The PDK used here is IHP SG13G2 with a modified .lib file: the timing, capacitance and power values were changed, while the .lef, .gds and wire RC files are unchanged. All results below are for the modified .lib, and differ from what the original PDK gives.

## src/rtl/store_pkg.sv

```systemverilog
// store_pkg -- shared definitions for the store aligner.
//   size_e  : encoding of req_size (byte/half/word/dword)
//   state_e : FSM states of store_aligner
//   nb_of() : bytes per bus beat (NB = DATA_W/8)
//   lg_nb() : log2(NB), the number of byte-offset address bits
package store_pkg;

  typedef enum logic [1:0] {
    SIZE_BYTE  = 2'd0,
    SIZE_HALF  = 2'd1,
    SIZE_WORD  = 2'd2,
    SIZE_DWORD = 2'd3
  } size_e;

  typedef enum logic [1:0] {
    IDLE  = 2'd0,
    BEAT0 = 2'd1,
    BEAT1 = 2'd2
  } state_e;

  function automatic int nb_of(input int data_w);
    return data_w / 8;
  endfunction

  function automatic int lg_nb(input int data_w);
    return $clog2(data_w / 8);
  endfunction

endpackage

```

## src/rtl/store_aligner_if.sv

```systemverilog
// store_aligner_if -- request and bus-beat signals of the store aligner.
//   req_valid/req_ready/req_addr/req_size/req_wdata : store request channel
//   bus_valid/bus_ready/bus_addr/bus_be/bus_wdata   : aligned bus beats
//   err                                             : rejected-request pulse
// Modports: slave = store_aligner view, master = requester/bus-model view.
interface store_aligner_if
  import store_pkg::*;
#(
  parameter int DATA_W = 32,
  parameter int ADDR_W = 32
);
  localparam int NB = nb_of(DATA_W);

  logic              req_valid;
  logic              req_ready;
  logic [ADDR_W-1:0] req_addr;
  logic [1:0]        req_size;
  logic [DATA_W-1:0] req_wdata;
  logic              bus_valid;
  logic              bus_ready;
  logic [ADDR_W-1:0] bus_addr;
  logic [NB-1:0]     bus_be;
  logic [DATA_W-1:0] bus_wdata;
  logic              err;

  modport slave (
    input  req_valid, req_addr, req_size, req_wdata, bus_ready,
    output req_ready, bus_valid, bus_addr, bus_be, bus_wdata, err
  );

  modport master (
    output req_valid, req_addr, req_size, req_wdata, bus_ready,
    input  req_ready, bus_valid, bus_addr, bus_be, bus_wdata, err
  );

endinterface

```

## src/rtl/store_lane_gen.sv

```systemverilog
// store_lane_gen -- combinational lane steering for one store request.
//   off    : req_addr mod NB
//   size   : req_size encoding (store_pkg::size_e)
//   wdata  : right-justified store data
//   mask   : 2*NB byte enables, low half = beat 0, high half = beat 1
//   data   : 2*DATA_W shifted data, disabled lanes forced to zero
//   reject : request must be refused (illegal size, or misaligned when
//            splitting is not built in)
// Build option: STORE_SPLIT_EN -- when undefined, any store not naturally
// aligned to its own size is rejected instead of being split.
module store_lane_gen
  import store_pkg::*;
#(
  parameter int  DATA_W = 32,
  localparam int NB     = nb_of(DATA_W),
  localparam int LG     = lg_nb(DATA_W),
  localparam int MW     = 2 * NB
) (
  input  logic [LG-1:0]       off,
  input  logic [1:0]          size,
  input  logic [DATA_W-1:0]   wdata,
  output logic [MW-1:0]       mask,
  output logic [2*DATA_W-1:0] data,
  output logic                reject
);

  logic [15:0]         base;
  logic [2*DATA_W-1:0] wide;
  logic                illegal;

  // (1 << bytes) - 1 with bytes = 2^size; dword yields 8'hFF.
  assign base = (16'd1 << (5'd1 << size)) - 16'd1;
  assign mask = MW'(base) << off;
  assign wide = {{DATA_W{1'b0}}, wdata} << {off, 3'b000};

  // Upper bytes of a narrow store may carry junk; keep only enabled lanes.
  for (genvar gi = 0; gi < MW; gi++) begin : g_lane
    assign data[8*gi +: 8] = wide[8*gi +: 8] & {8{mask[gi]}};
  end

  assign illegal = (size == SIZE_DWORD) && (DATA_W == 32);

`ifdef STORE_SPLIT_EN
  assign reject = illegal;
`else
  logic [4:0] nbytes;
  logic       misaligned;
  assign nbytes     = 5'd1 << size;
  assign misaligned = |(off & LG'(nbytes - 5'd1));
  assign reject     = illegal | misaligned;
`endif

endmodule

```

## src/rtl/store_aligner.sv

```systemverilog
// store_aligner -- turns byte-addressed stores into NB-aligned bus beats.
//   clk     : clock, rising edge
//   reset_n : asynchronous active-low reset
//   sif     : store_aligner_if.slave (request channel, bus beats, err)
// A request is registered on acceptance and issued one cycle later as one
// beat, or two beats when it crosses an NB boundary (STORE_SPLIT_EN only).
// Build option: STORE_SPLIT_EN enables two-beat splitting; without it,
// misaligned stores are rejected with an err pulse and BEAT1 is unreachable.
module store_aligner
  import store_pkg::*;
#(
  parameter int DATA_W = 32,
  parameter int ADDR_W = 32
) (
  input logic           clk,
  input logic           reset_n,
  store_aligner_if.slave sif
);

  localparam int NB = nb_of(DATA_W);
  localparam int LG = lg_nb(DATA_W);
  localparam int MW = 2 * NB;

  state_e              state_reg, state_next;
  logic [ADDR_W-1:0]   addr_reg;
  logic [MW-1:0]       mask_reg;
  logic [2*DATA_W-1:0] data_reg;
  logic                err_reg;

  logic [MW-1:0]       lane_mask;
  logic [2*DATA_W-1:0] lane_data;
  logic                lane_reject;
  logic                hi_pending, handshake, last_beat;
  logic                accept, load, reject;

  store_lane_gen #(.DATA_W(DATA_W)) u_lane_gen (
    .off    (sif.req_addr[LG-1:0]),
    .size   (sif.req_size),
    .wdata  (sif.req_wdata),
    .mask   (lane_mask),
    .data   (lane_data),
    .reject (lane_reject)
  );

`ifdef STORE_SPLIT_EN
  assign hi_pending = |mask_reg[MW-1:NB];
`else
  assign hi_pending = 1'b0;
`endif

  assign sif.bus_valid = (state_reg != IDLE);
  assign handshake     = sif.bus_valid && sif.bus_ready;
  assign last_beat     = (state_reg == BEAT1) || ((state_reg == BEAT0) && !hi_pending);
  // Ready on the final beat handshake lets a new store follow with no bubble.
  assign sif.req_ready = (state_reg == IDLE) || (handshake && last_beat);
  assign accept        = sif.req_valid && sif.req_ready;
  assign reject        = accept && lane_reject;
  assign load          = accept && !lane_reject;
  assign sif.err       = err_reg;

  always_comb begin
    state_next = state_reg;
    case (state_reg)
      IDLE:    if (load) state_next = BEAT0;
      BEAT0: begin
        if (handshake) begin
          if (hi_pending)  state_next = BEAT1;
          else if (load)   state_next = BEAT0;
          else             state_next = IDLE;
        end
      end
      BEAT1:   if (handshake) state_next = load ? BEAT0 : IDLE;
      default: state_next = IDLE;
    endcase
  end

  // Outputs derive only from registered state, so reset clears them at once.
  always_comb begin
    sif.bus_addr  = '0;
    sif.bus_be    = '0;
    sif.bus_wdata = '0;
    case (state_reg)
      BEAT0: begin
        sif.bus_addr  = addr_reg;
        sif.bus_be    = mask_reg[NB-1:0];
        sif.bus_wdata = data_reg[DATA_W-1:0];
      end
      BEAT1: begin
        sif.bus_addr  = addr_reg + ADDR_W'(NB);
        sif.bus_be    = mask_reg[MW-1:NB];
        sif.bus_wdata = data_reg[2*DATA_W-1:DATA_W];
      end
      default: ;
    endcase
  end

  always_ff @(posedge clk or negedge reset_n) begin
    if (!reset_n) begin
      state_reg <= IDLE;
      addr_reg  <= '0;
      mask_reg  <= '0;
      data_reg  <= '0;
      err_reg   <= 1'b0;
    end else begin
      state_reg <= state_next;
      err_reg   <= reject;
      if (load) begin
        addr_reg <= {sif.req_addr[ADDR_W-1:LG], {LG{1'b0}}};
        mask_reg <= lane_mask;
        data_reg <= lane_data;
      end
    end
  end

endmodule
```

## src/flat_wrapper.sv

```systemverilog
// flat-port wrapper written by rule: the top's interface ports become plain ports
module store_aligner_flat import store_pkg::*;
#(
  parameter int DATA_W = 32,
  parameter int ADDR_W = 32
)
  (clk, reset_n, sif_req_valid, sif_req_addr, sif_req_size, sif_req_wdata, sif_bus_ready, sif_req_ready, sif_bus_valid, sif_bus_addr, sif_bus_be, sif_bus_wdata, sif_err);
  store_aligner_if #(.DATA_W(DATA_W), .ADDR_W(ADDR_W)) sif_i ();
  input logic clk;
  input logic reset_n;
  input wire logic [$bits(sif_i.req_valid)-1:0] sif_req_valid;
  input wire logic [$bits(sif_i.req_addr)-1:0] sif_req_addr;
  input wire logic [$bits(sif_i.req_size)-1:0] sif_req_size;
  input wire logic [$bits(sif_i.req_wdata)-1:0] sif_req_wdata;
  input wire logic [$bits(sif_i.bus_ready)-1:0] sif_bus_ready;
  output wire logic [$bits(sif_i.req_ready)-1:0] sif_req_ready;
  output wire logic [$bits(sif_i.bus_valid)-1:0] sif_bus_valid;
  output wire logic [$bits(sif_i.bus_addr)-1:0] sif_bus_addr;
  output wire logic [$bits(sif_i.bus_be)-1:0] sif_bus_be;
  output wire logic [$bits(sif_i.bus_wdata)-1:0] sif_bus_wdata;
  output wire logic [$bits(sif_i.err)-1:0] sif_err;
  assign sif_i.req_valid = sif_req_valid;
  assign sif_i.req_addr = sif_req_addr;
  assign sif_i.req_size = sif_req_size;
  assign sif_i.req_wdata = sif_req_wdata;
  assign sif_i.bus_ready = sif_bus_ready;
  assign sif_req_ready = sif_i.req_ready;
  assign sif_bus_valid = sif_i.bus_valid;
  assign sif_bus_addr = sif_i.bus_addr;
  assign sif_bus_be = sif_i.bus_be;
  assign sif_bus_wdata = sif_i.bus_wdata;
  assign sif_err = sif_i.err;
  store_aligner #(.DATA_W(DATA_W), .ADDR_W(ADDR_W)) u_core (.clk(clk), .reset_n(reset_n), .sif(sif_i));
endmodule
```

## config.mk

```make
export PLATFORM = ihp-sg13g2
export DESIGN_NAME = store_aligner_flat
export DESIGN_NICKNAME = d
export VERILOG_FILES = /design/src/rtl/store_pkg.sv /design/src/rtl/store_aligner_if.sv /design/src/rtl/store_lane_gen.sv /design/src/rtl/store_aligner.sv /design/src/flat_wrapper.sv
export SDC_FILE = /design/constraint.sdc
export NUM_CORES = 1
export LEC_CHECK = 0
export BUFFER_PORTS_ARGS = -buffer_cell sg13g2_buf_2
export CAP_MARGIN = 20
export CORE_ASPECT_RATIO = 0.75
export CORE_MARGIN = 20
export CORE_UTILIZATION = 42
export DETAILED_ROUTE_END_ITERATION = 8
export GPL_TIMING_DRIVEN = 0
export LIB_FILES = /design/modified/sg13g2_stdcell_typ_1p20V_25C.lib
export MAX_ROUTING_LAYER = Metal4
export PLACE_DENSITY = 0.68
export SYNTH_ARGS = -nofsm -noshare
export SYNTH_HDL_FRONTEND = slang
export SYNTH_HIERARCHICAL = 1
export SYNTH_SLANG_ARGS = --single-unit
```

## constraint.sdc

```tcl
create_clock -name clk -period 1.2 [get_ports clk]
set_input_delay 0.12 -clock clk [delete_from_list [all_inputs] [get_ports clk]]
set_output_delay 0.12 -clock clk [all_outputs]
set_load 0.01 [all_outputs]
```

## ihp-sg13g2_excerpts/config.mk

```make
# Excerpt of ihp-sg13g2/config.mk
# The design's config.mk overrides what is set with ?=.
export DONT_USE_CELLS += \
sg13g2_lgcp_1 \
sg13g2_sighold \
sg13g2_slgcp_1 \
sg13g2_dfrbp_2
export IO_PLACER_V ?= Metal2
export IO_PLACER_H ?= Metal3
export CORE_MARGIN ?= 17.5
export PLACE_DENSITY ?= 0.65
export MIN_ROUTING_LAYER    ?= Metal2
export MAX_ROUTING_LAYER    ?= Metal5
```

## ihp-sg13g2_excerpts/tech.lef

```lef
# Excerpt of ihp-sg13g2/lef/sg13g2_tech.lef
LAYER Metal1
  TYPE ROUTING ;
  DIRECTION HORIZONTAL ;
  PITCH 0.42 ;
  WIDTH 0.16 ;
END Metal1
LAYER Metal2
  TYPE ROUTING ;
  DIRECTION VERTICAL ;
  PITCH 0.48 ;
  WIDTH 0.20 ;
END Metal2
LAYER Metal3
  TYPE ROUTING ;
  DIRECTION HORIZONTAL ;
  PITCH 0.42 ;
  WIDTH 0.20 ;
END Metal3
LAYER Metal4
  TYPE ROUTING ;
  DIRECTION VERTICAL ;
  PITCH 0.48 ;
  WIDTH 0.20 ;
END Metal4
LAYER Metal5
  TYPE ROUTING ;
  DIRECTION HORIZONTAL ;
  PITCH 0.42 ;
  WIDTH 0.20 ;
END Metal5
# Excerpt of ihp-sg13g2/lef/sg13g2_stdcell.lef
SITE CoreSite
  CLASS CORE ;
  SIZE 0.48 BY 3.78 ;
END CoreSite
```

## ihp-sg13g2_excerpts/setRC.tcl

```tcl
# Excerpt of ihp-sg13g2/setRC.tcl
# kohm/um and pF/um, for estimates until the routed wires are extracted.
set_layer_rc -layer Metal2 -resistance 2.53519E-03 -capacitance 1.69121E-04
set_layer_rc -layer Metal3 -resistance 1.54329E-03 -capacitance 1.82832E-04
set_layer_rc -layer Metal4 -resistance 6.31424E-04 -capacitance 1.66454E-04
set_layer_rc -layer Metal5 -resistance 6.84051E-04 -capacitance 8.57431E-05
set_wire_rc -signal -resistance 2.07259E-03 -capacitance 1.73072E-04
set_wire_rc -clock -resistance 2.48603E-03 -capacitance 1.44812E-04
```

## ihp-sg13g2_excerpts/modified/cells.lib

```liberty
/* modified .lib: these are not the original PDK's values */
/* Excerpt of the modified library that the flow read. Cells: for some kinds of gate, the type with
   the most instances after synthesis (run 1). It also covers part of the worst setup path after
   layout (run 1). Delay tables are given for some arcs of that path, cut to the rows and columns
   near its slews and loads. Of an arc's conditions, only those that set its delay on the path are
   kept. Further tables are examples, with their first few index points only. Other cells,
   attributes and tables are omitted. */
/* /design/modified/sg13g2_stdcell_typ_1p20V_25C.lib (modified) */
library (sg13g2_stdcell_typ_1p20V_25C) {
  delay_model : table_lookup;
  capacitive_load_unit (1,pf);
  leakage_power_unit : "1pW";
  time_unit : "1ns";
  voltage_unit : "1V";
  nom_voltage : 1.2;
  power_lut_template (POWER_7x7ds1) {
    variable_1 : input_transition_time;
    variable_2 : total_output_net_capacitance;
  }
  lu_table_template (TIMING_DELAY_7x7ds1) {
    variable_1 : input_net_transition;
    variable_2 : total_output_net_capacitance;
  }
  power_lut_template (passive_POWER_7x1ds1) {
    variable_1 : input_transition_time;
  }
  cell (sg13g2_a22oi_1) {
    area : 10.8486;
    cell_leakage_power : 144.42;
    pin (Y) {
      direction : "output";
      function : "!((A1*A2)+(B1*B2))";
      max_capacitance : 0.3;
      timing () {
        related_pin : "A1";
        timing_sense : negative_unate;
        timing_type : combinational;
        cell_rise (TIMING_DELAY_7x7ds1) {
          index_1 ("0.0186, 0.0966");
          index_2 ("0.001, 0.0234, 0.039");
          values ( \
            "0.0654311, 0.224515, 0.333647", \
            "0.0992539, 0.264816, 0.374398" \
          );
        }
      }
    }
    pin (A1) {
      direction : "input";
      capacitance : 0.00322775;
      rise_capacitance : 0.00320379;
      fall_capacitance : 0.00325172;
    }
    pin (A2) {
      direction : "input";
      capacitance : 0.00321952;
      rise_capacitance : 0.00327294;
      fall_capacitance : 0.0031661;
    }
    pin (B1) {
      direction : "input";
      capacitance : 0.00315938;
      rise_capacitance : 0.00330205;
      fall_capacitance : 0.00301673;
    }
    pin (B2) {
      direction : "input";
      capacitance : 0.00313601;
      rise_capacitance : 0.00320194;
      fall_capacitance : 0.00307008;
    }
  }
  cell (sg13g2_and2_1) {
    area : 9.072;
    cell_leakage_power : 107.336;
    pin (X) {
      direction : "output";
      function : "(A*B)";
      max_capacitance : 0.3;
      timing () {
        related_pin : "B";
        timing_sense : positive_unate;
        timing_type : combinational;
        cell_fall (TIMING_DELAY_7x7ds1) {
          index_1 ("0.0186, 0.0966, 0.174");
          index_2 ("0.001, 0.0234");
          values ( \
            "0.0417825, 0.0802162", \
            "0.0662088, 0.105412", \
            "0.0821862, 0.122305" \
          );
        }
      }
      internal_power () {
        related_pin : "B";
        rise_power (POWER_7x7ds1) {
          index_1 ("0.0186, 0.0966, 0.174");
          index_2 ("0.001, 0.0234");
          values ( \
            "0.00572132, 0.006016", \
            "0.00554082, 0.0058046", \
            "0.00550794, 0.00572782" \
          );
        }
      }
    }
    pin (A) {
      direction : "input";
      capacitance : 0.0029748;
      rise_capacitance : 0.00297691;
      fall_capacitance : 0.00297267;
    }
    pin (B) {
      direction : "input";
      capacitance : 0.00296726;
      rise_capacitance : 0.00302971;
      fall_capacitance : 0.00290481;
    }
  }
  cell (sg13g2_buf_1) {
    area : 7.2576;
    cell_leakage_power : 60.6744;
    pin (X) {
      direction : "output";
      function : "A";
      max_capacitance : 0.3;
      timing () {
        related_pin : "A";
        timing_sense : positive_unate;
        timing_type : combinational;
        cell_rise (TIMING_DELAY_7x7ds1) {
          index_1 ("0.0186, 0.0966, 0.174");
          index_2 ("0.001, 0.0234, 0.039, 0.0648");
          values ( \
            "0.0328026, 0.0761079, 0.104868, 0.152341", \
            "0.054763, 0.0984905, 0.127298, 0.174695", \
            "0.0685001, 0.112714, 0.141466, 0.188944" \
          );
        }
      }
    }
    pin (A) {
      direction : "input";
      capacitance : 0.00226339;
      rise_capacitance : 0.00229273;
      fall_capacitance : 0.00223405;
    }
  }
  cell (sg13g2_dfrbpq_1) {
    area : 48.9888;
    cell_leakage_power : 423.728;
    pin (Q) {
      direction : "output";
      function : "IQ";
      max_capacitance : 0.3;
      timing () {
        related_pin : "CLK";
        timing_sense : non_unate;
        timing_type : rising_edge;
        cell_rise (TIMING_DELAY_7x7ds1) {
          index_1 ("0.0186, 0.0966, 0.174");
          index_2 ("0.001, 0.0234, 0.039");
          values ( \
            "0.190701, 0.270298, 0.323144", \
            "0.236537, 0.316836, 0.369823", \
            "0.267853, 0.348005, 0.400979" \
          );
        }
      }
    }
    pin (CLK) {
      direction : "input";
      capacitance : 0.00299125;
      rise_capacitance : 0.0032069;
      fall_capacitance : 0.00273967;
      internal_power () {
        rise_power (passive_POWER_7x1ds1) {
          index_1 ("0.0186, 0.0966");
          values ( \
            "0.00695948, 0.00671611" \
          );
        }
      }
    }
    pin (D) {
      direction : "input";
      capacitance : 0.00153319;
      rise_capacitance : 0.00152229;
      fall_capacitance : 0.0015441;
    }
    pin (RESET_B) {
      direction : "input";
      capacitance : 0.00549359;
      rise_capacitance : 0.00550432;
      fall_capacitance : 0.00548465;
    }
    ff (IQ,IQN) {
      clear : "RESET_B'";
      clocked_on : "CLK";
      next_state : "D";
    }
  }
  cell (sg13g2_inv_1) {
    area : 5.4432;
    cell_leakage_power : 49.1425;
    pin (Y) {
      direction : "output";
      function : "!(A)";
      max_capacitance : 0.3;
      timing () {
        related_pin : "A";
        timing_sense : negative_unate;
        timing_type : combinational;
        cell_rise (TIMING_DELAY_7x7ds1) {
          index_1 ("0.0186, 0.0966, 0.174");
          index_2 ("0.001, 0.0234");
          values ( \
            "0.0224155, 0.0925376", \
            "0.0434184, 0.138843", \
            "0.0539106, 0.175523" \
          );
        }
      }
    }
    pin (A) {
      direction : "input";
      capacitance : 0.00349829;
      rise_capacitance : 0.00356142;
      fall_capacitance : 0.00343517;
    }
  }
  cell (sg13g2_mux2_1) {
    area : 18.144;
    cell_leakage_power : 211.852;
    pin (X) {
      direction : "output";
      function : "(!S*A0)+(S*A1)";
      max_capacitance : 0.3;
      timing () {
        related_pin : "S";
        timing_sense : negative_unate;
        timing_type : combinational;
        when : "(A0 * !A1)";
        cell_fall (TIMING_DELAY_7x7ds1) {
          index_1 ("0.0966, 0.174");
          index_2 ("0.001, 0.0234");
          values ( \
            "0.161672, 0.223717", \
            "0.18167, 0.243604" \
          );
        }
      }
      internal_power () {
        related_pin : "S";
        rise_power (POWER_7x7ds1) {
          index_1 ("0.0186, 0.0966");
          index_2 ("0.001, 0.0234, 0.039");
          values ( \
            "0.00553683, 0.005769, 0.00578577", \
            "0.00548111, 0.00570151, 0.00573713" \
          );
        }
      }
    }
    pin (A0) {
      direction : "input";
      capacitance : 0.00261372;
      rise_capacitance : 0.00265363;
      fall_capacitance : 0.0025738;
    }
    pin (A1) {
      direction : "input";
      capacitance : 0.00271153;
      rise_capacitance : 0.00275129;
      fall_capacitance : 0.00267178;
    }
    pin (S) {
      direction : "input";
      capacitance : 0.00474729;
      rise_capacitance : 0.00479079;
      fall_capacitance : 0.00470379;
    }
  }
  cell (sg13g2_nand2b_1) {
    area : 9.072;
    cell_leakage_power : 118.329;
    pin (Y) {
      direction : "output";
      function : "!(!A_N*B)";
      max_capacitance : 0.3;
    }
    pin (A_N) {
      direction : "input";
      capacitance : 0.00300452;
      rise_capacitance : 0.00304461;
      fall_capacitance : 0.00296443;
    }
    pin (B) {
      direction : "input";
      capacitance : 0.004054;
      rise_capacitance : 0.00421257;
      fall_capacitance : 0.00389543;
    }
  }
  cell (sg13g2_nand2b_2) {
    area : 14.5152;
    pin (Y) {
      direction : "output";
      function : "!(!A_N*B)";
      max_capacitance : 0.6;
      timing () {
        related_pin : "A_N";
        timing_sense : positive_unate;
        timing_type : combinational;
        cell_fall (TIMING_DELAY_7x7ds1) {
          index_1 ("0.0186, 0.0966, 0.174");
          index_2 ("0.001, 0.0468, 0.078");
          values ( \
            "0.0858979, 0.191998, 0.260073", \
            "0.124835, 0.231164, 0.299327", \
            "0.15151, 0.259147, 0.327335" \
          );
        }
      }
    }
    pin (A_N) {
      direction : "input";
      capacitance : 0.00294757;
      rise_capacitance : 0.002991;
      fall_capacitance : 0.00290416;
    }
    pin (B) {
      direction : "input";
      capacitance : 0.00752498;
      rise_capacitance : 0.00764923;
      fall_capacitance : 0.00740074;
    }
  }
  cell (sg13g2_nor2b_1) {
    area : 9.072;
    cell_leakage_power : 108.114;
    pin (Y) {
      direction : "output";
      function : "!(A+!B_N)";
      max_capacitance : 0.3;
    }
    pin (A) {
      direction : "input";
      capacitance : 0.00365435;
      rise_capacitance : 0.00374673;
      fall_capacitance : 0.00356198;
    }
    pin (B_N) {
      direction : "input";
      capacitance : 0.00283241;
      rise_capacitance : 0.00287016;
      fall_capacitance : 0.00279467;
    }
  }
  cell (sg13g2_nor2b_2) {
    area : 12.7008;
    pin (Y) {
      direction : "output";
      function : "!(A+!B_N)";
      max_capacitance : 0.6;
      timing () {
        related_pin : "A";
        timing_sense : negative_unate;
        timing_type : combinational;
        cell_rise (TIMING_DELAY_7x7ds1) {
          index_1 ("0.0186, 0.0966, 0.174");
          index_2 ("0.001, 0.0468, 0.078");
          values ( \
            "0.035023, 0.190287, 0.293085", \
            "0.058488, 0.230557, 0.333515", \
            "0.0703416, 0.268837, 0.373263" \
          );
        }
      }
    }
    pin (A) {
      direction : "input";
      capacitance : 0.00708956;
      rise_capacitance : 0.00728497;
      fall_capacitance : 0.00689416;
    }
    pin (B_N) {
      direction : "input";
      capacitance : 0.00335059;
      rise_capacitance : 0.00340627;
      fall_capacitance : 0.0032949;
    }
  }
  cell (sg13g2_o21ai_1) {
    area : 9.072;
    cell_leakage_power : 138.038;
    pin (Y) {
      direction : "output";
      function : "!((A1+A2)*B1)";
      max_capacitance : 0.3;
      timing () {
        related_pin : "A1";
        timing_sense : negative_unate;
        timing_type : combinational;
        cell_rise (TIMING_DELAY_7x7ds1) {
          index_1 ("0.0186, 0.0966, 0.174");
          index_2 ("0.001, 0.0234, 0.039");
          values ( \
            "0.0494627, 0.165484, 0.244928", \
            "0.0705577, 0.189464, 0.269117", \
            "0.0842742, 0.209986, 0.289931" \
          );
        }
      }
    }
    pin (A1) {
      direction : "input";
      capacitance : 0.00384357;
      rise_capacitance : 0.00394917;
      fall_capacitance : 0.00373797;
    }
    pin (A2) {
      direction : "input";
      capacitance : 0.00380828;
      rise_capacitance : 0.0040214;
      fall_capacitance : 0.00359517;
    }
    pin (B1) {
      direction : "input";
      capacitance : 0.00365898;
      rise_capacitance : 0.00376157;
      fall_capacitance : 0.00355639;
    }
  }
  cell (sg13g2_or2_2) {
    area : 10.8864;
    cell_leakage_power : 163.075;
    pin (X) {
      direction : "output";
      function : "(A+B)";
      max_capacitance : 0.6;
      timing () {
        related_pin : "A";
        timing_sense : positive_unate;
        timing_type : combinational;
        cell_fall (TIMING_DELAY_7x7ds1) {
          index_1 ("0.0186, 0.0966");
          index_2 ("0.001, 0.0468");
          values ( \
            "0.126597, 0.208969", \
            "0.158786, 0.241706" \
          );
        }
      }
    }
    pin (A) {
      direction : "input";
      capacitance : 0.00265258;
      rise_capacitance : 0.00263992;
      fall_capacitance : 0.00266525;
    }
    pin (B) {
      direction : "input";
      capacitance : 0.00246632;
      rise_capacitance : 0.00252291;
      fall_capacitance : 0.00240972;
    }
  }
  cell (sg13g2_tielo) {
    area : 7.2576;
    cell_leakage_power : 28.924;
    pin (L_LO) {
      direction : "output";
      function : "0";
    }
  }
}
```

The following results are with the modified .lib, not the original.
# Yosys cells after proc, flatten, opt, wreduce, memory -nomap -nowiden
# Cells that the tools add are included.
word_totals:
  ff_bits: 105
  input_bits: 70
  output_inout_bits: 71
  word_cells: 47
op_classes:
  add_sub_neg: 3
  n_eq_ne: 5
  shift: 4
  mux: 7
  bitwise: 10
  reduce_logical: 13
ops:
  columns: ["operator", "count"]
  rows:
  - ["one-hot mux 32 bit (2 select lines)", 2]
  - ["bitwise AND 8 bit", 8]
  - ["left shift 32 x 5 -> 64 bit", 1]
  - ["adder 32 x 3 -> 32 bit, second input constant", 1]
  - ["one-hot mux 4 bit (2 select lines)", 1]
  - ["left shift 1 x 5 -> 8 bit, first input constant", 1]
  - ["left shift 8 x 2 -> 8 bit", 1]
  - ["subtractor 8 x 1 -> 8 bit, second input constant", 1]
  - ["logical AND 1 bit", 5]
  - ["left shift 1 x 2 -> 5 bit, first input constant", 1]
  - ["equality test 2 bit, second input constant", 2]
  - ["2-to-1 mux 2 bit", 2]
  - ["!= test 2 x 1 -> 1 bit, second input constant", 2]
  - ["one-hot mux 2 bit (2 select lines)", 1]
  - ["OR reduction 2 bit", 2]
  - ["bitwise AND 2 bit", 1]
  - ["equality test 2 x 1 -> 1 bit, second input constant", 1]
  - ["zero test 2 bit", 1]
  - ["logical OR 1 bit", 2]
  - ["AND reduction 2 bit", 1]
  - ["nonzero test 2 bit", 1]
  - ["subtractor 2 x 1 -> 2 bit, second input constant", 1]
  - ["zero test 1 bit", 1]
  - ["2-to-1 mux 1 bit", 1]
  - ["bitwise OR 1 bit", 1]

# Depth between registers and ports, before layout
# Gate-level depths: netlist (run 1).
depth:
  ltp_word: 10
  depth_mapped: 9
  mapped_depth_nobuf: 6

# Cells and area by module
# The synthesis (run 1) kept the hierarchy.
modules_own_cells:
  columns: ["mod", "n_inst", "cells_per_inst", "area_per_inst_um2", "seq_area_each_um2"]
  rows:
  - ["store_aligner", 1, 223, 5392.4, 3331.2]
  - ["store_lane_gen", 1, 166, 1830.1, 0.0]

# Worst setup path before layout (run 1)
# Ideal clock, no wire load.
synth_timing:
  kind: "input port to flip-flop"
  from: "in sif_req_addr[0]"
  to: "reg u_core.mask_reg[1]"
  setup_ns: 0.148
  t_arrival_ns: 0.905
  required_time_ns: 1.052
  path_slack_ns: 0.146
  stages: 8
  path_buffers: 2
  cell_sequence: "or2_2 > or2_1 > and2_1 > nand2b_1 > nor2b_2 > buf_4 > buf_8 > mux2_1"
synth_between:
  elab_chain_cells: 5
  word_cells_on_any_way: 6
  cone_classes: "1 x shift; 2 x bitwise; 3 x reduce/logical"
synth_rtl:
  columns: ["item", "line_no", "source"]
  rows:
  - ["from (decl)", "flat_wrapper.sv:12", "input wire logic [$bits(sif_i.req_addr)-1:0] sif_req_addr;"]
  - ["bitwise AND 2 bit", "store_lane_gen.sv:49", "assign misaligned = |(off & LG'(nbytes - 5'd1));"]
  - ["OR reduction 2 bit", "store_lane_gen.sv:49", null]
  - ["bitwise OR 1 bit", "store_lane_gen.sv:50", "assign reject = illegal | misaligned;"]
  - ["net u_core.lane_reject", "store_aligner.sv:32", "logic lane_reject;"]
  - ["zero test 1 bit", "store_aligner.sv:58", "assign load = accept && !lane_reject;"]
  - ["logical AND 1 bit", "store_aligner.sv:58", null]
  - ["to (signal assigned)", "store_aligner.sv:109", "mask_reg <= lane_mask;"]
  - ["to (decl)", "store_aligner.sv:26", "logic [MW-1:0] mask_reg;"]
# The timed path passes the listed nets, and every way through them passes these cells.
# A chain may end at the register's enable or synchronous reset.

# Final worst setup path (run 1)
layout_timing:
  from: "in sif_req_addr[0]"
  to: "reg u_core.addr_reg[7]"
layout_between:
  elab_chain_cells: 5
layout_rtl:
  columns: ["item", "line_no", "source"]
  rows:
  - ["bitwise AND 2 bit", "store_lane_gen.sv:49", null]
  - ["OR reduction 2 bit", "store_lane_gen.sv:49", null]
  - ["bitwise OR 1 bit", "store_lane_gen.sv:50", null]
  - ["net u_core.lane_reject", "store_aligner.sv:32", null]
  - ["zero test 1 bit", "store_aligner.sv:58", null]
  - ["logical AND 1 bit", "store_aligner.sv:58", null]
  - ["to (signal assigned)", "store_aligner.sv:108", "addr_reg <= {sif.req_addr[ADDR_W-1:LG], {LG{1'b0}}};"]
  - ["to (decl)", "store_aligner.sv:25", "logic [ADDR_W-1:0] addr_reg;"]
# The timed path passes the listed nets, and every way through them passes these cells.

# Use of the excerpt's cells after synthesis (run 1)
synth_cell_usage:
  columns: ["lib_cell", "count", "total_area_um2"]
  rows:
  - ["and2_1", 92, 834.6]
  - ["mux2_1", 90, 1633.0]
  - ["dfrbpq_1", 68, 3331.2]
  - ["buf_1", 19, 137.9]
  - ["a22oi_1", 17, 184.4]
  - ["nand2b_1", 9, 81.6]
  - ["nor2b_1", 9, 81.6]
  - ["o21ai_1", 9, 81.6]
  - ["nor2b_2", 3, 38.1]
  - ["inv_1", 3, 16.3]
  - ["or2_2", 2, 21.8]
  - ["tielo", 2, 14.5]
  - ["nand2b_2", 1, 14.5]
  - ["types not in the excerpt (14)", 65, 751.2]
  - ["all cells", 389, 7222.5]

# Slew, load and delay along the final worst setup path (run 1)
# Loads are pin plus wire capacitance. Wire resistance can move a delay away from a plain table lookup.
layout_launch:
  kind: "input port to flip-flop"
  port_arrival_ns: 0.1200
layout_arcs:
  columns: ["lib_cell", "pins", "edges", "input_wire_delay_ns", "input_slew_ns", "fanout", "load_pF", "arc_delay_ns"]
  rows:
  - ["buf_2", "A to X", "fall to fall", 0.0001, 0.0002, 4, 0.0211, 0.0523]
  - ["or2_2", "A to X", "fall to fall", 0.0002, 0.0288, 2, 0.0108, 0.1484]
  - ["or2_1", "B to X", "fall to fall", 0.0000, 0.0456, 1, 0.0049, 0.1139]
  - ["and2_1", "B to X", "fall to fall", 0.0001, 0.0346, 2, 0.0104, 0.0629]
  - ["nand2b_2", "A_N to Y", "fall to fall", 0.0001, 0.0286, 2, 0.0137, 0.1203]
  - ["nor2b_2", "A to Y", "fall to rise", 0.0001, 0.0551, 2, 0.0108, 0.0809]
  - ["buf_1", "A to X", "rise to rise", 0.0002, 0.0749, 2, 0.0092, 0.0645]
  - ["buf_2", "A to X", "rise to rise", 0.0001, 0.0312, 3, 0.0256, 0.0655]
  - ["buf_1", "A to X", "rise to rise", 0.0003, 0.0407, 8, 0.0606, 0.1502]
  - ["mux2_1", "S to X", "rise to fall", 0.0018, 0.1658, 1, 0.0053, 0.1915]
layout_path_end:
  t_arrival_ns: 1.1734
  required_time_ns: 1.2350
  path_slack_ns: 0.0616

The following results are with the modified .lib, not the original.
==> flow_metrics.py, run 1 <==
metrics = {
    "clock_network": {
        "cts_tree": "done",
        "hold_buffers": 0,
        "cts_inserted_buffers": 17,
        "clk_latency_ns": 0.18,
        "clk_pin_slew_worst_paths_ns": 0.02,
        "cts_sinks": 68,
        "htree_levels": 4,
        "cts_root_buf": "buf_8",
        "clk_path_buf_depth": 2,
    },
    "min_path": {
        "hold_depth": 2,
        "timing.hold.worst.class": "in2reg",
    },
    "power_and_ir_drop": {
        "p_per_area_nw_per_um2": 677,
        "report.power.total_uw": 6060,
        "leakagePower_uw": 0.264,
        "internal_power_uw": 4580,
        "p_seq_share_pct": 40.1,
        "clock_power_share_pct": 44.1,
        "peakVddDrop_mv": 4.91,
        "p_switching_uw": 1480,
        "switching_share_pct": 24.4,
        "pwr-share-comb_pct": 15.8,
    },
    "status": {
        "violations": "fanout limit",
        "outcome": "complete, but fails checks",
    },
    "final_layout": {
        "stdcell_count": 528,
        "layout_commonest_cell": "buf_2",
        "syn_to_final_growth_pct": 35.3,
        "nNetsFinal": 588,
        "layout_common_cells": "buf_2, and2_1, mux2_1",
        "n_antenna_cell": 0,
        "fill_cells": 818,
        "largest_register_ffs": 32,
        "post-route-util_pct": 58.5,
        "drive_gt1_share_pct": 35.6,
    },
    "global_route": {
        "grt_pass1_wl_um": 24200,
        "grt-ovfl-total": 0,
        "antenna_found_initial": 0,
        "gr-usage-all-layers_pct": 11.4,
        "grt_pass1_vias": 3353,
        "grt_start_max_net_pins": 17,
    },
    "logic_synthesis": {
        "yosysWarnings": 5,
        "syn_inst": 329,
        "avgSynthCellArea_um2": 20.1,
        "synth_area_um2": 6620,
    },
    "setup_path": {
        "crit_type": "in2reg",
        "reg2regPathDepth": 7,
        "end_kind": "flop",
        "critical_path_arrival_ns": 1.17,
        "worst_setup_path_start_kind": "input port",
        "worstPathRequired_ns": 1.24,
        "crit_path_max_fanout": 8,
    },
    "floorplan": {
        "die_y_um": 149,
        "die-area_um2": 27500,
        "start_util_pct": 43.3,
        "core_area_um2": 15300,
        "tapCellCount": 0,
        "row_count": 28,
        "die_x_um": 185,
        "io_pins": 141,
    },
    "place": {
        "dp.cells": 498,
        "dpl.hpwl_um": 13700,
        "dp_slack_ns": -0.408,
        "numPortBuffers": 136,
        "place.gp.congestion": 0.689,
    },
    "detailed_routing": {
        "wl_per_cell_um": 31.4,
        "antenna_left": 0,
        "firstDrtPassIters": 4,
        "route.vias.total": 2984,
        "metal4WireLength_um": 248,
        "route.metal3.wl_um": 7430,
        "route.detailed.drc": 0,
        "avgViaCountPerCell": 5.65,
        "metal2_length_um": 8920,
        "totalWireLength_um": 16600,
        "drtIter0Drc": 134,
    },
    "sta": {
        "slew_violations": 0,
        "min_period_ns": 1.14,
        "setup_slack_ns": 0.0616,
        "finalClockSkew_ns": 0.00289,
        "rsz0062_at_grt": "no",
        "hold_viol_final": 0,
        "fin_crit_sh_pct": 94.9,
        "finalSetupTns_ns": 0,
        "finalSetupViolCount": 0,
        "relSlewSlack_pct": 90.7,
        "max_freq_mhz": 878,
        "drv_fanout": 1,
        "worstMarginPinSlew_ns": 0.234,
    },
    "job": {
        "drv_cap": 0,
    },
}
metrics by stage:
step           area (um2)  hold WS (ns)
2_1_floorplan        6630         0.200
3_3_place_gp         7860         0.248
3_5_place_dp         8090         0.255
4_1_cts              8930        0.0650
5_1_grt              8950        0.0653
6_report             8950        0.0742
worst max-delay path, stage by stage:
cell,delay (ns)
buf_2,0.05
or2_2,0.15
or2_1,0.11
and2_1,0.06
nand2b_2,0.12
nor2b_2,0.08
buf_1,0.06
buf_2,0.07
buf_1,0.15
mux2_1,0.19
power groups by stage:
stage                     Combinational (uW)  Sequential, uW  Clock [uW]
after floorplan                          527            2390           0
after global placement                   907            2430           0
after detailed placement                 958            2440           0
after CTS                                970            2430        2720
after global routing                    1050            2470        2800
final                                    959            2430        2680
metal layers:
metal   share of wire [%]  GRT usage (%)
Metal2                 54           20.4
Metal3                 45           13.1
Metal4                1.5              0
Metal5                  0              -
area by class of cell:
type	count	area, um2	share of cell area [%]
Inverter	1	5.44	0.0608
Clock inverter	12	65.3	0.730
Buffer	29	412	4.60
Multi-Input combinational cell	230	2870	32.0
Tie cell	2	14.5	0.162
Sequential cell	68	3330	37.2
Timing Repair Buffer	169	1510	16.8
Clock buffer	17	749	8.37
repair_timing:
item	4_1_cts	5_1_grt
cloned	0	0
setup endpoints to repair	43	46
gates resized for setup	6	5
setup buffers	1	0
worst paths after layout:
check | start | endpoint | slack (ns)
max in group asynchronous | reset_n | u_core/data_reg[21] | 0.54
worst max-delay path | sif_req_addr[0] | u_core/addr_reg[7] | 0.06
worst min register to register | u_core/data_reg[4] | u_core/data_reg[4] | 0.35
worst min-delay path | sif_req_valid | u_core/sif.err | 0.07
worst max register to register | u_core/state_reg[0] | u_core/addr_reg[7] | 0.12
min in group asynchronous | reset_n | u_core/addr_reg[5] | 0.21
No activity file was read; power rests on OpenSTA's default activity.
==> run 2: changes to the inputs <==
==> constraint.sdc (replaced) <==
create_clock -name clk -period 1.2 [get_ports clk]
set_input_delay 0.24 -clock clk [delete_from_list [all_inputs] [get_ports clk]]
set_output_delay 0.24 -clock clk [all_outputs]
set_load 0.01 [all_outputs]
The following results are with the modified .lib, not the original.
==> flow_metrics.py, run 2 (synthesized netlist as in run 1, its figures left out) <==
metrics = {
    "clock_network": {
        "clk_latency_ns": 0.18,
        "cts_sinks": 68,
        "cts_tree": "done",
        "hold_buffers": 0,
        "clk_pin_slew_worst_paths_ns": 0.02,
        "cts_root_buf": "buf_8",
        "clk_path_buf_depth": 2,
        "cts_inserted_buffers": 17,
        "htree_levels": 4,
    },
    "setup_path": {
        "r2r_setup_slack_ns": 0.19,
        "worst_setup_path_start_kind": "input port",
        "crit_path_max_fanout": 8,
        "crit_type": "in2reg",
        "critical_path_arrival_ns": 1.19,
        "reg2regPathDepth": 8,
        "r2r-end": "u_core/addr_reg[17]",
        "critPathCapture": "u_core/addr_reg[17]",
        "end_kind": "flop",
        "reg2reg_from": "u_core/state_reg[0]",
        "startpoint": "sif_req_addr[0]",
        "worstPathRequired_ns": 1.24,
    },
    "sta": {
        "drv_fanout": 1,
        "fin_crit_sh_pct": 95.8,
        "finalClockSkew_ns": 0.00425,
        "worstMarginPinSlew_ns": 0.225,
        "relSlewSlack_pct": 91.0,
        "rsz0062_at_grt": "no",
        "setup_slack_ns": 0.0498,
        "hold_viol_final": 0,
        "finalSetupViolCount": 0,
        "max_freq_mhz": 869,
        "min_period_ns": 1.15,
        "slew_violations": 0,
    },
    "status": {
        "outcome": "complete, but fails checks",
        "violations": "fanout limit",
    },
    "min_path": {
        "timing.hold.worst.class": "in2reg",
    },
    "floorplan": {
        "die_y_um": 149,
        "row_count": 28,
        "start_util_pct": 43.3,
        "io_pins": 141,
        "tapCellCount": 0,
        "core_area_um2": 15300,
        "die-area_um2": 27500,
        "die_x_um": 185,
    },
    "place": {
        "dpl.hpwl_um": 13700,
        "numPortBuffers": 136,
        "dp_slack_ns": -0.528,
        "place.gp.congestion": 0.689,
        "place_area_um2": 8090,
    },
    "detailed_routing": {
        "route.detailed.drc": 0,
        "wl_per_cell_um": 30.9,
        "metal4WireLength_um": 230,
        "route.vias.total": 3017,
        "firstDrtPassIters": 4,
        "antenna_left": 0,
        "totalWireLength_um": 16800,
        "avgViaCountPerCell": 5.57,
        "metal2_length_um": 9090,
        "route.metal3.wl_um": 7440,
        "drtIter0Drc": 144,
    },
    "final_layout": {
        "layout_common_cells": "buf_2, and2_1, mux2_1",
        "syn_to_final_growth_pct": 38.4,
        "largest_register_ffs": 32,
        "layout_commonest_cell": "buf_2",
        "drive_gt1_share_pct": 36.2,
        "fin_area_um2": 9160,
        "nNetsFinal": 602,
        "n_antenna_cell": 0,
    },
    "power_and_ir_drop": {
        "peakVddDrop_mv": 5.13,
        "leakagePower_uw": 0.260,
        "p_per_area_nw_per_um2": 665,
        "report.power.total_uw": 6090,
    },
    "global_route": {
        "grt_start_max_net_pins": 17,
        "gr-usage-all-layers_pct": 11.5,
        "grt-ovfl-total": 0,
        "grt_pass1_wl_um": 24600,
        "antenna_found_initial": 0,
        "grt_pass1_vias": 3396,
    },
    "job": {
        "drv_cap": 0,
    },
}
[run 2: how the worst min path moves through the flow]
stage / cells after the start / startpoint / to
floorplan: 1 / sif_req_valid / u_core/sif.err
global placement: 1 / u_core/addr_reg[18] / u_core/addr_reg[18]
detailed placement: 1 / u_core/addr_reg[28] / u_core/addr_reg[28]
CTS: 2 / sif_req_valid / u_core/sif.err
global route: 2 / sif_req_valid / u_core/sif.err
finish: 2 / sif_req_valid / u_core/sif.err
[run 2: critical path, stage by stage]
cell,delay [ns]
buf_8,0.04
or2_2,0.13
or2_1,0.11
and2_1,0.06
nand2b_2,0.11
nor2b_2,0.08
buf_4,0.07
buf_8,0.06
buf_8,0.05
buf_4,0.07
mux2_1,0.15
[run 2: layout make-up]
type / count / area, um2
Buffer: 29 / 414
Clock buffer: 17 / 749
Fill cell: 801 / 6130
Inverter: 1 / 5.44
Sequential cell: 68 / 3330
Clock inverter: 12 / 65.3
Timing Repair Buffer: 183 / 1710
Tie cell: 2 / 14.5
Multi-Input combinational cell: 230 / 2870
[run 2: report_power, final]
group	internal, uW	switching [uW]
Combinational	511	482
Clock	1810	864
Sequential	2290	139
Total	4610	1480
[run 2: what timing repair did]
action                                  4_1_cts  5_1_grt
endpoints found under the hold margin         0        0
cloned                                        0        0
setup buffers                                17        2
pin swaps                                     2        2
endpoints found under the setup margin       92       68
resized for setup                            18       10
[run 2: per-stage QoR]
stage / std cells / utilization [%] / hold WS, ns / setup TNS (ns)
2_1_floorplan: 330 / - / 0.320 / 0
3_3_place_gp: 466 / 51.4 / 0.348 / -6.58
3_5_place_dp: 498 / 52.9 / 0.350 / -24.03
4_1_cts: 543 / 59.7 / 0.185 / -0.0112
5_1_grt: 542 / 59.9 / 0.185 / 0
6_report: 542 / 59.9 / 0.195 / 0
[run 2: per-layer routing]
metal / vias up / part of all wire, % / track usage, %
Metal1: 1581 / - / -
Metal2: 1395 / 54 / 20.9
Metal3: 41 / 44 / 13.2
Metal4: 0 / 1.4 / 0
Metal5: - / 0 / -
